## src/rtl/tmp1075_poll_ctrl.sv

```systemverilog
// -----------------------------------------------------------------------------
// tmp1075_poll_ctrl
// Command sequencer for i2c_dri talking to a TMP1075N temperature sensor.
// After reset it writes the configuration register once. It then reads the
// temperature MSB byte at a fixed interval and publishes it as signed degC.
//
// Optional feature macro: ALERT_CMP_EN
//   When defined, adds the over_temp output, a hysteretic comparison of each
//   new temperature against HI_LIMIT / LO_LIMIT.
//
// Ports
//   clk         in   1   dri_clk from i2c_dri
//   rst         in   1   asynchronous active-high reset
//   en          in   1   polling allowed; when low, the current transfer
//                        finishes and the block then idles
//   i2c_exec    out  1   one-cycle transfer start strobe
//   bit_ctrl    out  1   constant 0 (8-bit register pointer)
//   i2c_rh_wl   out  1   1 = read, 0 = write
//   i2c_addr    out  16  register pointer (upper byte 0)
//   i2c_data_w  out  8   write data
//   i2c_data_r  in   8   read data, valid with i2c_done
//   i2c_done    in   1   transfer complete pulse
//   i2c_ack     in   1   sampled with i2c_done, 1 = slave NACK
//   temp        out  8   last good temperature, two's complement degC
//   temp_vld    out  1   one-cycle pulse when temp updates
//   busy        out  1   transfer outstanding (exec cycle through done cycle)
//   err         out  1   sticky: retries exhausted; cleared by rst only
//   fail_cnt    out  8   NACK/timeout event count, saturating at 255
//   over_temp   out  1   over-temperature flag (ALERT_CMP_EN only)
//
// Timing notes
//   The exec strobe is registered: it is loaded on the edge that enters an
//   issue state. The completion (or failure) cycle counts as period tick 0,
//   so a read strobe appears exactly SAMPLE_PERIOD cycles after the previous
//   done, and SAMPLE_PERIOD cycles after en is raised from an idle hold.
// -----------------------------------------------------------------------------
module tmp1075_poll_ctrl #(
    parameter logic [7:0]        CFG_ADDR      = 8'h01,
    parameter logic [7:0]        CFG_DATA      = 8'h61,
    parameter logic [7:0]        TEMP_ADDR     = 8'h00,
    parameter int unsigned       SAMPLE_PERIOD = 10_000,
    parameter int unsigned       TIMEOUT       = 65_535,
    parameter int unsigned       MAX_RETRY     = 3,
    parameter logic signed [7:0] HI_LIMIT      = 8'sd80,
    parameter logic signed [7:0] LO_LIMIT      = 8'sd75
) (
    input  logic        clk,
    input  logic        rst,
    input  logic        en,
    output logic        i2c_exec,
    output logic        bit_ctrl,
    output logic        i2c_rh_wl,
    output logic [15:0] i2c_addr,
    output logic [7:0]  i2c_data_w,
    input  logic [7:0]  i2c_data_r,
    input  logic        i2c_done,
    input  logic        i2c_ack,
    output logic [7:0]  temp,
    output logic        temp_vld,
    output logic        busy,
    output logic        err,
    output logic [7:0]  fail_cnt
`ifdef ALERT_CMP_EN
    ,
    output logic        over_temp
`endif
);

    localparam int PW = (SAMPLE_PERIOD < 2) ? 1 : $clog2(SAMPLE_PERIOD);
    localparam int TW = (TIMEOUT < 2) ? 1 : $clog2(TIMEOUT);
    localparam int RW = (MAX_RETRY < 1) ? 1 : $clog2(MAX_RETRY + 1);

    localparam logic [PW-1:0] PER_LAST  = PW'(SAMPLE_PERIOD - 1);
    localparam logic [TW-1:0] TMO_LAST  = TW'(TIMEOUT - 1);
    localparam logic [RW-1:0] RETRY_MAX = RW'(MAX_RETRY);

    typedef enum logic [2:0] {
        S_CFG_ISSUE = 3'd0,
        S_CFG_WAIT  = 3'd1,
        S_PERIOD    = 3'd2,
        S_RD_ISSUE  = 3'd3,
        S_RD_WAIT   = 3'd4,
        S_FAIL      = 3'd5
    } state_t;

    state_t          state;
    state_t          next_state;
    logic [PW-1:0]   per_cnt;
    logic [TW-1:0]   tmo_cnt;
    logic [RW-1:0]   retry;
    logic            ret_cfg;     // failed transfer was the config write
    logic            load_exec;   // strobe a new transfer on this edge
    logic            load_cfg;    // that transfer is the config write
    logic            in_wait;
    logic            tmo_hit;
    logic            xfer_ok;
    logic            xfer_bad;
    logic            rd_ok;
    logic            retry_ok;

    assign bit_ctrl = 1'b0;

    assign in_wait  = (state == S_CFG_WAIT) || (state == S_RD_WAIT);
    assign tmo_hit  = (tmo_cnt == TMO_LAST);
    // A done arriving on the abort cycle still counts as a completion.
    assign xfer_ok  = in_wait && i2c_done && !i2c_ack;
    assign xfer_bad = in_wait && ((i2c_done && i2c_ack) || (!i2c_done && tmo_hit));
    assign rd_ok    = xfer_ok && (state == S_RD_WAIT);
    assign retry_ok = (retry < RETRY_MAX);

    // State register.
    always_ff @(posedge clk or posedge rst) begin
        if (rst) begin
            state <= S_CFG_ISSUE;
        end else begin
            state <= next_state;
        end
    end

    // Next-state decode and transfer launch requests.
    always_comb begin
        next_state = state;
        load_exec  = 1'b0;
        load_cfg   = 1'b0;
        case (state)
            S_CFG_ISSUE: begin
                // Entered with the strobe already loaded on a retry; after
                // reset the strobe is launched here once en is high.
                if (i2c_exec) begin
                    next_state = S_CFG_WAIT;
                end else if (en) begin
                    load_exec = 1'b1;
                    load_cfg  = 1'b1;
                end else begin
                    next_state = S_CFG_ISSUE;
                end
            end
            S_CFG_WAIT, S_RD_WAIT: begin
                if (xfer_ok) begin
                    next_state = S_PERIOD;
                end else if (xfer_bad) begin
                    next_state = S_FAIL;
                end else begin
                    next_state = state;
                end
            end
            S_PERIOD: begin
                if (en && (per_cnt == PER_LAST)) begin
                    next_state = S_RD_ISSUE;
                    load_exec  = 1'b1;
                end else begin
                    next_state = S_PERIOD;
                end
            end
            S_RD_ISSUE: begin
                next_state = S_RD_WAIT;
            end
            S_FAIL: begin
                if (retry_ok) begin
                    load_exec = 1'b1;
                    if (ret_cfg) begin
                        next_state = S_CFG_ISSUE;
                        load_cfg   = 1'b1;
                    end else begin
                        next_state = S_RD_ISSUE;
                    end
                end else begin
                    // Give up; a failed config still moves on to polling.
                    next_state = S_PERIOD;
                end
            end
            default: begin
                next_state = S_CFG_ISSUE;
            end
        endcase
    end

    // Command strobe, command fields (held until the next launch) and busy.
    always_ff @(posedge clk or posedge rst) begin
        if (rst) begin
            i2c_exec   <= 1'b0;
            i2c_rh_wl  <= 1'b0;
            i2c_addr   <= 16'h0000;
            i2c_data_w <= 8'h00;
            busy       <= 1'b0;
        end else begin
            i2c_exec <= load_exec;
            if (load_exec) begin
                i2c_rh_wl  <= !load_cfg;
                i2c_addr   <= {8'h00, (load_cfg ? CFG_ADDR : TEMP_ADDR)};
                i2c_data_w <= load_cfg ? CFG_DATA : 8'h00;
            end
            if (load_exec) begin
                busy <= 1'b1;
            end else if (in_wait && (i2c_done || tmo_hit)) begin
                busy <= 1'b0;
            end
        end
    end

    // Sample-period counter; the cycle before PERIOD is tick 0, !en parks it at 0.
    always_ff @(posedge clk or posedge rst) begin
        if (rst) begin
            per_cnt <= '0;
        end else if (state != S_PERIOD) begin
            per_cnt <= PW'(1);
        end else if (!en || (per_cnt == PER_LAST)) begin
            per_cnt <= '0;
        end else begin
            per_cnt <= per_cnt + PW'(1);
        end
    end

    // Done timeout counter, live only while waiting for a transfer.
    always_ff @(posedge clk or posedge rst) begin
        if (rst) begin
            tmo_cnt <= '0;
        end else if (!in_wait) begin
            tmo_cnt <= '0;
        end else begin
            tmo_cnt <= tmo_cnt + TW'(1);
        end
    end

    // Retry bookkeeping, failure counter and sticky error.
    always_ff @(posedge clk or posedge rst) begin
        if (rst) begin
            retry    <= '0;
            ret_cfg  <= 1'b0;
            fail_cnt <= 8'h00;
            err      <= 1'b0;
        end else begin
            if (xfer_ok) begin
                retry <= '0;
            end
            if (xfer_bad) begin
                ret_cfg <= (state == S_CFG_WAIT);
            end
            if (state == S_FAIL) begin
                if (fail_cnt != 8'hFF) begin
                    fail_cnt <= fail_cnt + 8'd1;
                end
                if (retry_ok) begin
                    retry <= retry + RW'(1);
                end else begin
                    retry <= '0;
                    err   <= 1'b1;
                end
            end
        end
    end

    // Publish a successfully read temperature byte.
    always_ff @(posedge clk or posedge rst) begin
        if (rst) begin
            temp     <= 8'h00;
            temp_vld <= 1'b0;
        end else begin
            temp_vld <= rd_ok;
            if (rd_ok) begin
                temp <= i2c_data_r;
            end
        end
    end

`ifdef ALERT_CMP_EN
    // Hysteretic over-temperature flag, updated together with temp_vld.
    always_ff @(posedge clk or posedge rst) begin
        if (rst) begin
            over_temp <= 1'b0;
        end else if (rd_ok) begin
            if ($signed(i2c_data_r) >= HI_LIMIT) begin
                over_temp <= 1'b1;
            end else if ($signed(i2c_data_r) <= LO_LIMIT) begin
                over_temp <= 1'b0;
            end
        end
    end
`else
    logic unused_limits;
    assign unused_limits = ^{HI_LIMIT, LO_LIMIT};
`endif

endmodule

```

## config.mk

```make
export PLATFORM = asap7
export DESIGN_NAME = tmp1075_poll_ctrl
export DESIGN_NICKNAME = d
export VERILOG_FILES = /design/src/rtl/tmp1075_poll_ctrl.sv
export SDC_FILE = /design/constraint.sdc
export NUM_CORES = 1
export LEC_CHECK = 0
export BUFFER_PORTS_ARGS = -buffer_cell BUFx4_ASAP7_75t_R
export CAP_MARGIN = 10
export CORE_UTILIZATION = 30
export CORNER = TC
export DETAILED_ROUTE_END_ITERATION = 8
export PLACE_DENSITY = 0.54
export SLEW_MARGIN = 20
export SYNTH_ARGS = -nofsm -noshare
export SYNTH_HDL_FRONTEND = slang
export SYNTH_SLANG_ARGS = --single-unit
```

## constraint.sdc

```tcl
# times in ps, capacitances in fF
create_clock -name clk -period 890 [get_ports clk]
set_input_delay 178 -clock clk [delete_from_list [all_inputs] [get_ports clk]]
set_output_delay 178 -clock clk [all_outputs]
set_load 10 [all_outputs]
```

# Word level (Yosys, flattened, before mapping)
# Index checks and enable logic that the tools add are counted.
# Widths: inputs -> output; s select.
# word_totals
regBits,73
inputBits,13
out_inout_bits,46
elab_cells,80
# classes
addsub,4
n_lt_le_gt_ge,1
n_eq_ne,11
muxes,26
bitwise_logic,1
reduce_logical,23
# op_table
op,n
$mux 14,2
$add 16x1->16 const B,1
$eq 16x16->1 const B,1
$mux 16,1
$mux 3,5
$pmux 3 s5,1
$add 14x1->14 const B,1
$eq 14x14->1 const B,1
$mux 1,10
$add 8x1->8 const B,1
$logic_and 1x1->1,8
$mux 2,4
$ne 8x8->1 const B,1
$mux 7,1
$eq 3x2->1 const B,2
$eq 3x3->1 const B,2
$ne 3x3->1 const B,2
$reduce_and 2->1,3
$logic_not 1->1,4
$logic_or 1x1->1,4
$reduce_bool 2->1,2
$eq 3x1->1 const B,1
$logic_not 3->1,1
$ne 3x2->1 const B,1
other kinds (6),6

# Logic depth before layout (Yosys ltp)
# Gate-level depths: netlist (run 1).
# depth
word_depth,7
depth_mapped,6
ltp_nobuf,5

# Worst setup path after synthesis (run 1)
# No wires, ideal clock.
# synth_timing
kind,reg2out
from,"register, netlist name i2c_data_w[5]"
to,output port i2c_data_w[0]
arrival_ps,173.5
required_ps,712.0
path_slack_ps,538.5
stages_incl_launch_ff,3
path_buffers,1
cell_sequence,DFFASRHQNx1 INVx1 BUFx2
# synth_rtl
element,line_no,rtl
end: declaration,54,"output logic [7:0] i2c_data_w,"

# Worst setup path in the final report (run 1)
# layout_timing
from,register fail_cnt[6]
to,output port fail_cnt[6]
# layout_rtl
element,line_no,rtl
start: declaration,62,output logic [7:0] fail_cnt
start signal: assignment,241,fail_cnt <= fail_cnt + 8'd1;
# No word-level cell between the ends.

==> results of run 1 <==
[through the flow]
| stage | area [µm²] | std cells | power, mW | util (%) | setup WS, ps |
|---|---|---|---|---|---|
| finish | 52.5 | 488 | 0.312 | 36.9 | 510 |
| global placement | 50.7 | 474 | 0.252 | 35.6 | 513 |
| floorplan | 46.7 | 381 | 0.225 | - | 539 |
| CTS | 52.5 | 488 | 0.314 | 36.8 | 506 |
| global route | 52.5 | 488 | 0.323 | 36.9 | 501 |
| detailed placement | 50.7 | 474 | 0.253 | 35.6 | 508 |
[routing by layer]
layer | part of all wire, % | wire [µm]
M5 | 5.1 | 38
M4 | 9.2 | 69
M2 | 41 | 307
M7 | 0 | 0
M3 | 44 | 332
M6 | 0 | 0
[final timing paths]
| kind | from | end | slack (ps) | depth (start not counted) |
|---|---|---|---|---|
| setup / recovery | fail_cnt[6] | fail_cnt[6] | 510 | 2 |
| max in group asynchronous | rst | tmo_cnt[3] | 690 | 2 |
| hold / removal | busy | busy | 58 | 1 |
| min in group asynchronous | rst | per_cnt[2] | 159 | 2 |
| hold reg to reg | busy | busy | 58 | 1 |
| setup reg to reg | per_cnt[0] | per_cnt[13] | 552 | 5 |
[critical path, delay by kind of cell (launching register included)]
family / cells / cell delay, ps
DFF: 1 / 86
buffers and inverters: 2 / 54
[sequential cells by signal, indices dropped and copies added (netlist names)]
signal,count
busy,1
err,1
fail_cnt,8
i2c_data_w,1
i2c_exec,1
i2c_rh_wl,1
per_cnt,14
ret_cfg,1
retry,2
state,3
temp,8
temp_vld,1
tmo_cnt,16
[layout by cell type (no fill, tap or decap), types with 3 or more instances in the layout]
cell type	count
TIEHIx1	58
AND3x1	32
INVx1	36
BUFx8	3
NAND2x1	25
OR3x1	16
AOI21x1	3
TIELOx1	21
AND2x2	10
NOR2x1	5
DFFASRHQNx1	58
OA21x2	11
OR4x1	12
OAI21x1	9
AO21x1	6
OA211x2	4
OR2x2	19
OR5x1	6
XOR2x2	4
XNOR2x2	5
BUFx4	46
[cell usage after synthesis (all sizes together)]
cell and instances:
AND4 1, OA211 4, TIEHI 1, AND3 33
OR4 12, NAND2 25, AO221 1, INV 38
OA31 1, NOR2 5, OR5 6, XNOR2 6
OA21 11, AND2 10, NOR3 1, AOI21 3
OAI21 9, AO21 6, AND5 1, XOR2 4
OR3 16, TIELO 1, DFFASRHQN 58, OR2 19
BUF 32
[power breakdown]
| group | internal [mW] | leakage, nW | switching [mW] |
|---|---|---|---|
| registers | 0.0813 | 9.01 | 0.0148 |
| clock network | 0.0345 | 2.20 | 0.0271 |
| logic | 0.0562 | 23.6 | 0.0978 |
[cell type report]
| class | instances | share of cell area, % |
|---|---|---|
| well taps | 88 | 4.89 |
| tie cells | 79 | 6.58 |
| clock buffers | 13 | 3.14 |
| flip-flops and latches | 58 | 41.9 |
| repair buffers | 37 | 7.19 |
| clock inverters | 1 | 0.167 |
| inverters | 38 | 3.25 |
| multi-input cells | 174 | 32.9 |
[kinds of logic after synthesis]
| family | Yosys count |
|---|---|
| AND/OR/NAND/NOR | 129 |
| buffers and inverters | 70 |
| flip-flops | 58 |
| AO/OA/AOI/OAI | 35 |
| XOR/XNOR | 10 |
| other | 2 |
==> results.json, run 1 <==
{
  "synth_fa_ha_area_share_pct": 0,
  "hold_path_class": "register to register",
  "wl_per_cell_um": 1.53,
  "holdWs_ps": 58.1,
  "clk_latency_ps": 61,
  "fill_cells": 700,
  "crit_path_start_kind": "register",
  "rsz0062_at_grt": "no",
  "postSynthAreaPerCell_um2": 0.143,
  "vias": 2852,
  "clock-sinks": 58,
  "cts_buffer_depth": 2,
  "ys_ff_latch": 58,
  "postCtsSetupRepairBufs": 0,
  "worst-setup-path-type": "register to output pin",
  "die_w_um": 14.0,
  "synth_area_um2": 43.3,
  "dp_hpwl_um": 544,
  "die_y_um": 14.0,
  "clock.fmax_ghz": 2.63,
  "rows": 44,
  "cp-end-kind": "output pin",
  "regArea_um2": 22.0,
  "cp.required_ps": 712,
  "yosysTopAreaCell": "DFFASRHQNx1",
  "period_minus_slack_ps": 380,
  "grt_pass1_vias": 2718,
  "path_cells": "INVx1, BUFx4",
  "cts-htree-levels": 3,
  "power_leakage_nw": 34.8,
  "grt_use_m2_pct": 11.2,
  "maxSlewViolCount": 0,
  "tns_ps": 0,
  "clk_root_buffer_cell": "BUFx4",
  "hold_viol": 0,
  "synthXorXnorAreaFrac_pct": 3.73,
  "cpPeakStageDelay_ps": 86,
  "m3_usage_pct": 8.43,
  "clock_skew_ps": 4.16,
  "synth_compound_area_share_pct": 8.95,
  "multi_input_area_um2": 17.3,
  "setup_viol": 0,
  "worstPathArrival_ps": 202,
  "cts_tree": "done",
  "cts-resized-gates": 0,
  "track_usage_pct": 4.94,
  "detail-route-antenna-nets": 0,
  "coreArea_um2": 142,
  "top_usage_layer": "M2",
  "yosysWarnings": 1,
  "ioPinCount": 59,
  "yosysSeqAreaShare_pct": 50.7,
  "dr.pass1.iters": 3,
  "syn_to_final_growth_pct": 21.1,
  "gp_congestion": 0.522,
  "drc": 0,
  "cts_hold_buf": 0,
  "drv_cap": 0,
  "drive_above_1_share_pct": 27.0,
  "numCtsBuffers": 9,
  "cpMaxStageDelayCell": "DFFASRHQNx1",
  "relSlewSlack_pct": 46.0,
  "globalRoutem4Util_pct": 2.56,
  "overflow": 0,
  "fin_nets": 410,
  "grt_pass1_wl_um": 1250,
  "cts.clk_slew.worst_paths_ps": 19,
  "max-vdd-ir-drop_mv": 1.38,
  "viasPerCell": 5.84,
  "post-route-period-util_pct": 42.7,
  "synth_top_cell_area_share_pct": 50.7,
  "synth-simple-area-share_pct": 27.1,
  "ys_types": 28,
  "power.density_nw_per_um2": 5940,
  "io_buffers": 37,
  "drt_wl_total_um": 748,
  "outcome": "finished, final reports clean",
  "antenna_cells": 0,
  "die-area_um2": 197,
  "grt_max_degree": 59,
  "critPathMaxFanout": 6,
  "netlist_top_cells_area": "DFFASRHQNx1 51%, AND3x1 6.5%, BUFx2 5.4%",
  "synthCells": 304,
  "drtIter0Drc": 56,
  "initial_core_util_pct": 30.4,
  "worst_slew_pin_slew_ps": 173,
  "synth_comb_area_leader": "simple AND/OR/NAND/NOR gates"
}
(Power assumes the default switching activity.)
==> run 2: changes to the inputs <==
clock period = 400 ps   (was 890 ps; I/O delays follow)
==> run 2 against run 1 <==
Utilization grew 0.30 points; clock power up 150%; sequential power up 120%; global-route usage shrank 0.088 points; non-clock buffer count up 1; die area unchanged; combinational power rose by 120%; cell count increased by 0.41%; largest power group unchanged.
==> results.json, run 2 (synthesized netlist as in run 1, its figures left out) <==
{
  "fill_cells": 685,
  "cp-end-kind": "register",
  "hold_viol": 0,
  "hold_path_class": "input pin to register",
  "worstPathArrival_ps": 376,
  "final_util_pct": 37.2,
  "globalRoutem4Util_pct": 2.91,
  "top_usage_layer": "M2",
  "max-vdd-ir-drop_mv": 3.28,
  "syn_to_final_growth_pct": 22.1,
  "power_leakage_nw": 35.4,
  "crit_path_start_kind": "register",
  "dp_hpwl_um": 541,
  "seqPwrFrac_pct": 30.0,
  "m3_usage_pct": 8.26,
  "gp_congestion": 0.515,
  "cts_tree": "done",
  "clk_root_buffer_cell": "BUFx4",
  "power_switching_mw": 0.309,
  "grt_pass1_vias": 2600,
  "die_w_um": 14.0,
  "rows": 44,
  "drc": 0,
  "tns_ps": 0,
  "drt_wl_total_um": 733,
  "initial_core_util_pct": 30.4,
  "wl_per_cell_um": 1.50,
  "cts-htree-levels": 3,
  "cell_internal_pwr_mw": 0.400,
  "clk_latency_ps": 62,
  "clock_skew_ps": 4.08,
  "grt_use_m2_pct": 10.9,
  "cts_hold_buf": 0,
  "numCtsBuffers": 9,
  "io_buffers": 37,
  "dr.pass1.iters": 2,
  "clock-sinks": 58,
  "combinationalPowerShare_pct": 48.4,
  "largest_register": "tmo_cnt",
  "worst_slew_pin_slew_ps": 158,
  "cp.required_ps": 443,
  "post-route-period-util_pct": 83.2,
  "critPathMaxFanout": 6,
  "grt_max_degree": 35,
  "drv_cap": 0,
  "die-area_um2": 197,
  "cts.clk_slew.worst_paths_ps": 19,
  "fin_nets": 411,
  "clock.fmax_ghz": 3.00,
  "maxSlewViolCount": 0,
  "period_minus_slack_ps": 333,
  "power.density_nw_per_um2": 13400,
  "vias": 2871,
  "track_usage_pct": 4.85,
  "swShare_pct": 43.5,
  "final_cell_mix": "58 x DFFASRHQNx1, 58 x TIEHIx1, 46 x BUFx4",
  "preCtsSetupSlack_ps": 69.9,
  "die_y_um": 14.0,
  "pwr-share-clk_pct": 21.5,
  "postCtsSetupRepairBufs": 0,
  "relSlewSlack_pct": 50.8,
  "rsz0062_at_grt": "no",
  "viasPerCell": 5.86,
  "worst-setup-path-type": "register to register",
  "outcome": "finished, final reports clean",
  "setup_viol": 0,
  "fin_ws_ps": 67.1,
  "grt_pass1_wl_um": 1220,
  "reg_top3": "tmo_cnt (16), per_cnt (14)",
  "detail-route-antenna-nets": 0,
  "coreArea_um2": 142,
  "cts_buffer_depth": 2,
  "largest_reg_flops": 16,
  "drtIter0Drc": 34,
  "p_total_mw": 0.709,
  "ioPinCount": 59,
  "drive_above_1_share_pct": 27.4,
  "antenna_cells": 0,
  "overflow": 0,
  "cts-resized-gates": 0
}
## run 2: changes by cell type in the layout (fill, tap and decap cells not counted), sizes merged
cell,before,now
INV,39,38
BUF,50,53
## run 2: path summary, 6_finish.rpt
path                          endpoint  cells after the start  slack, ps       start
max                        per_cnt[13]                      5         67  per_cnt[0]
min                         per_cnt[0]                      3         51          en
max reg2reg                per_cnt[13]                      5         67  per_cnt[0]
min reg2reg                       busy                      1         57        busy
max in group asynchronous  fail_cnt[2]                      3        251         rst
min in group asynchronous      temp[5]                      2         58         rst
## run 2: area by class of cell
class | count | area [µm²] | area share (%)
Tap cell | 88 | 2.57 | 4.85
Tie cell | 79 | 3.46 | 6.53
Sequential cell | 58 | 22.0 | 41.6
Timing Repair Buffer | 38 | 3.92 | 7.41
Inverter | 38 | 1.69 | 3.20
Clock buffer | 15 | 2.03 | 3.83
Multi-Input combinational cell | 174 | 17.3 | 32.6
## run 2: critical path: stages, from the launching register on
cell and delay (ps):
DFFASRHQNx1 80, OR5x1 66, OR5x1 66, OR4x1 57, OAI21x1 17, AND3x2 29
## run 2: stage by stage
stage / cells / cell area (µm²) / hold WS, ps
3_5_place_dp: 475 / 50.9 / 58.2
3_3_place_gp: 475 / 50.9 / 57.3
2_1_floorplan: 381 / 46.7 / 55.0
6_report: 490 / 52.9 / 50.9
5_1_grt: 490 / 52.9 / 47.4
4_1_cts: 490 / 52.9 / 49.2
## run 2: layer usage
metal  vias up  routed length (µm)
M1        1089                   -
M2        1583                 307
M3         159                 318
M4          40                  74
M5           0                  33
M6           0                   0
M7           -                   0
## run 2: power groups by stage
stage                     sequential (mW)  combinational (mW)  clock [mW]
final                               0.213               0.343       0.153
after global routing                0.215               0.356       0.162
after CTS                           0.213               0.346       0.156
after detailed placement            0.217               0.345           0
after global placement              0.217               0.345           0
after floorplan                     0.206               0.295           0
==> run 3: changes to the inputs <==
clock period = 310 ps   (was 400 ps; I/O delays follow)
==> run 3 against run 2 <==
Sequential power grew 25%; clock power grew 26%; fmax grew 13%; cell count grew 2.9%; highest routed layer unchanged; largest power group unchanged; routed wire length grew 6.4%; via count grew 1.8%; utilization grew 0.75 points; clock skew shrank 0.14 ps; die area is the same; critical path depth is the same.
==> results.json, run 3 (synthesized netlist as in run 1, its figures left out) <==
{
  "die_w_um": 14.0,
  "rows": 44,
  "clock_skew_ps": 3.94,
  "io_buffers": 37,
  "power.density_nw_per_um2": 17200,
  "coreArea_um2": 142,
  "timing.rr.start": "per_cnt[2]",
  "crit_path_start_kind": "register",
  "regArea_um2": 22.0,
  "clock.fmax_ghz": 3.39,
  "maxSlewViolCount": 0,
  "wl_per_cell_um": 1.55,
  "grt_max_degree": 34,
  "fin_ws_ps": 15.3,
  "grt_pass1_wl_um": 1310,
  "cts_hold_buf": 0,
  "cts.clk_slew.worst_paths_ps": 21,
  "cp-end-kind": "register",
  "fin_nets": 424,
  "numCtsBuffers": 9,
  "initial_core_util_pct": 30.4,
  "multi_input_area_um2": 17.3,
  "rsz0062_at_grt": "no",
  "clk_root_buffer_cell": "BUFx4",
  "worst-setup-path-type": "register to register",
  "fill_cells": 722,
  "dp_hpwl_um": 590,
  "wl_m4_um": 61,
  "cpMostUsedCell": "OR4x1",
  "cts-htree-levels": 3,
  "viasPerCell": 5.80,
  "clock-sinks": 58,
  "relSlewSlack_pct": 61.6,
  "tns_ps": 0,
  "antenna_cells": 0,
  "postCtsSetupRepairBufs": 0,
  "p_total_mw": 0.931,
  "reg_top3": "tmo_cnt (16), per_cnt (14)",
  "die_y_um": 14.0,
  "wl_m2_um": 309,
  "clk_latency_ps": 62,
  "critPathMaxFanout": 4,
  "wl_m3_um": 367,
  "largest_register": "tmo_cnt",
  "crit_start": "per_cnt[2]",
  "drt_wl_total_um": 780,
  "final_cell_mix": "58 x DFFASRHQNx1, 58 x TIEHIx1, 46 x BUFx4",
  "setup_viol": 0,
  "outcome": "finished, final reports clean",
  "hold_viol": 0,
  "drtIter0Drc": 91,
  "power_leakage_nw": 37.5,
  "period_minus_slack_ps": 295,
  "dr.pass1.iters": 2,
  "die-area_um2": 197,
  "cpMaxStageDelayCell": "DFFASRHQNx1",
  "cts_buffer_depth": 2,
  "drive_above_1_share_pct": 29.8,
  "worstPathArrival_ps": 338,
  "post-route-period-util_pct": 95.0,
  "max-vdd-ir-drop_mv": 3.50,
  "drc": 0,
  "cts-resized-gates": 0,
  "syn_to_final_growth_pct": 24.5,
  "gp_congestion": 0.523,
  "cp.required_ps": 354,
  "detail-route-antenna-nets": 0,
  "drv_cap": 0,
  "holdWs_ps": 27.2,
  "hold_path_class": "input pin to asynchronous set/reset pin",
  "worst_slew_pin_slew_ps": 123,
  "vias": 2922,
  "final_util_pct": 37.9,
  "ioPinCount": 59,
  "overflow": 0,
  "cts_tree": "done",
  "largest_reg_flops": 16,
  "grt_pass1_vias": 2849,
  "top_layer": "M5",
  "preCtsSetupSlack_ps": 14.4,
  "track_usage_pct": 5.17,
  "path_cells": "OR4x1, OR4x1, OR4x1, OA211x2, AOI21x1",
  "cpPeakStageDelay_ps": 74
}
## run 3: cell count changes in the layout (fill, tap and decap cells not counted), sizes merged
cell / before / now
INV: 38 / 40
BUF: 53 / 65
## run 3: path summary, 6_finish.rpt
check                           endpoint  slack (ps)  depth (start not counted)
hold reg to reg                     busy          57                          1
max in group asynchronous       retry[1]         194                          3
hold / removal               per_cnt[13]          27                          2
setup reg to reg           i2c_data_w[5]          15                          5
setup / recovery           i2c_data_w[5]          15                          5
min in group clk              per_cnt[0]          31                          3
## run 3: worst max-delay path, delay by kind of cell, from the launching register on
kind	cells	cell delay, ps
AO/OA/AOI/OAI	2	64
flip-flops	1	74
AND/OR/NAND/NOR	3	138
## run 3: area by class of cell
cell class,instances,share of cell area [%]
sequential,58,40.7
multi-input combinational,174,32.0
clock inverter,2,0.324
clock buffer,14,3.30
timing repair buffer,51,9.37
inverter,38,3.13
tap,88,4.75
tie,79,6.40
## run 3: where the power goes
| part | total, mW | internal (mW) | switching, mW |
|---|---|---|---|
| registers | 0.266 | 0.233 | 0.0332 |
| logic | 0.471 | 0.177 | 0.295 |
| clock network | 0.193 | 0.109 | 0.0840 |
## run 3: stage by stage
stage                     instances  cell area (µm²)
after CTS                       504             54.0
after global routing            504             54.0
after floorplan                 381             46.7
after detailed placement        488             52.0
after global placement          488             52.0
final                           504             54.0
## run 3: routing by layer
metal / track usage (%) / up-vias
M5: 2.93 / 0
M7: 0 / -
M4: 2.22 / 48
M6: 0 / 0
M2: 10.9 / 1640
M1: - / 1115
M3: 9.56 / 119
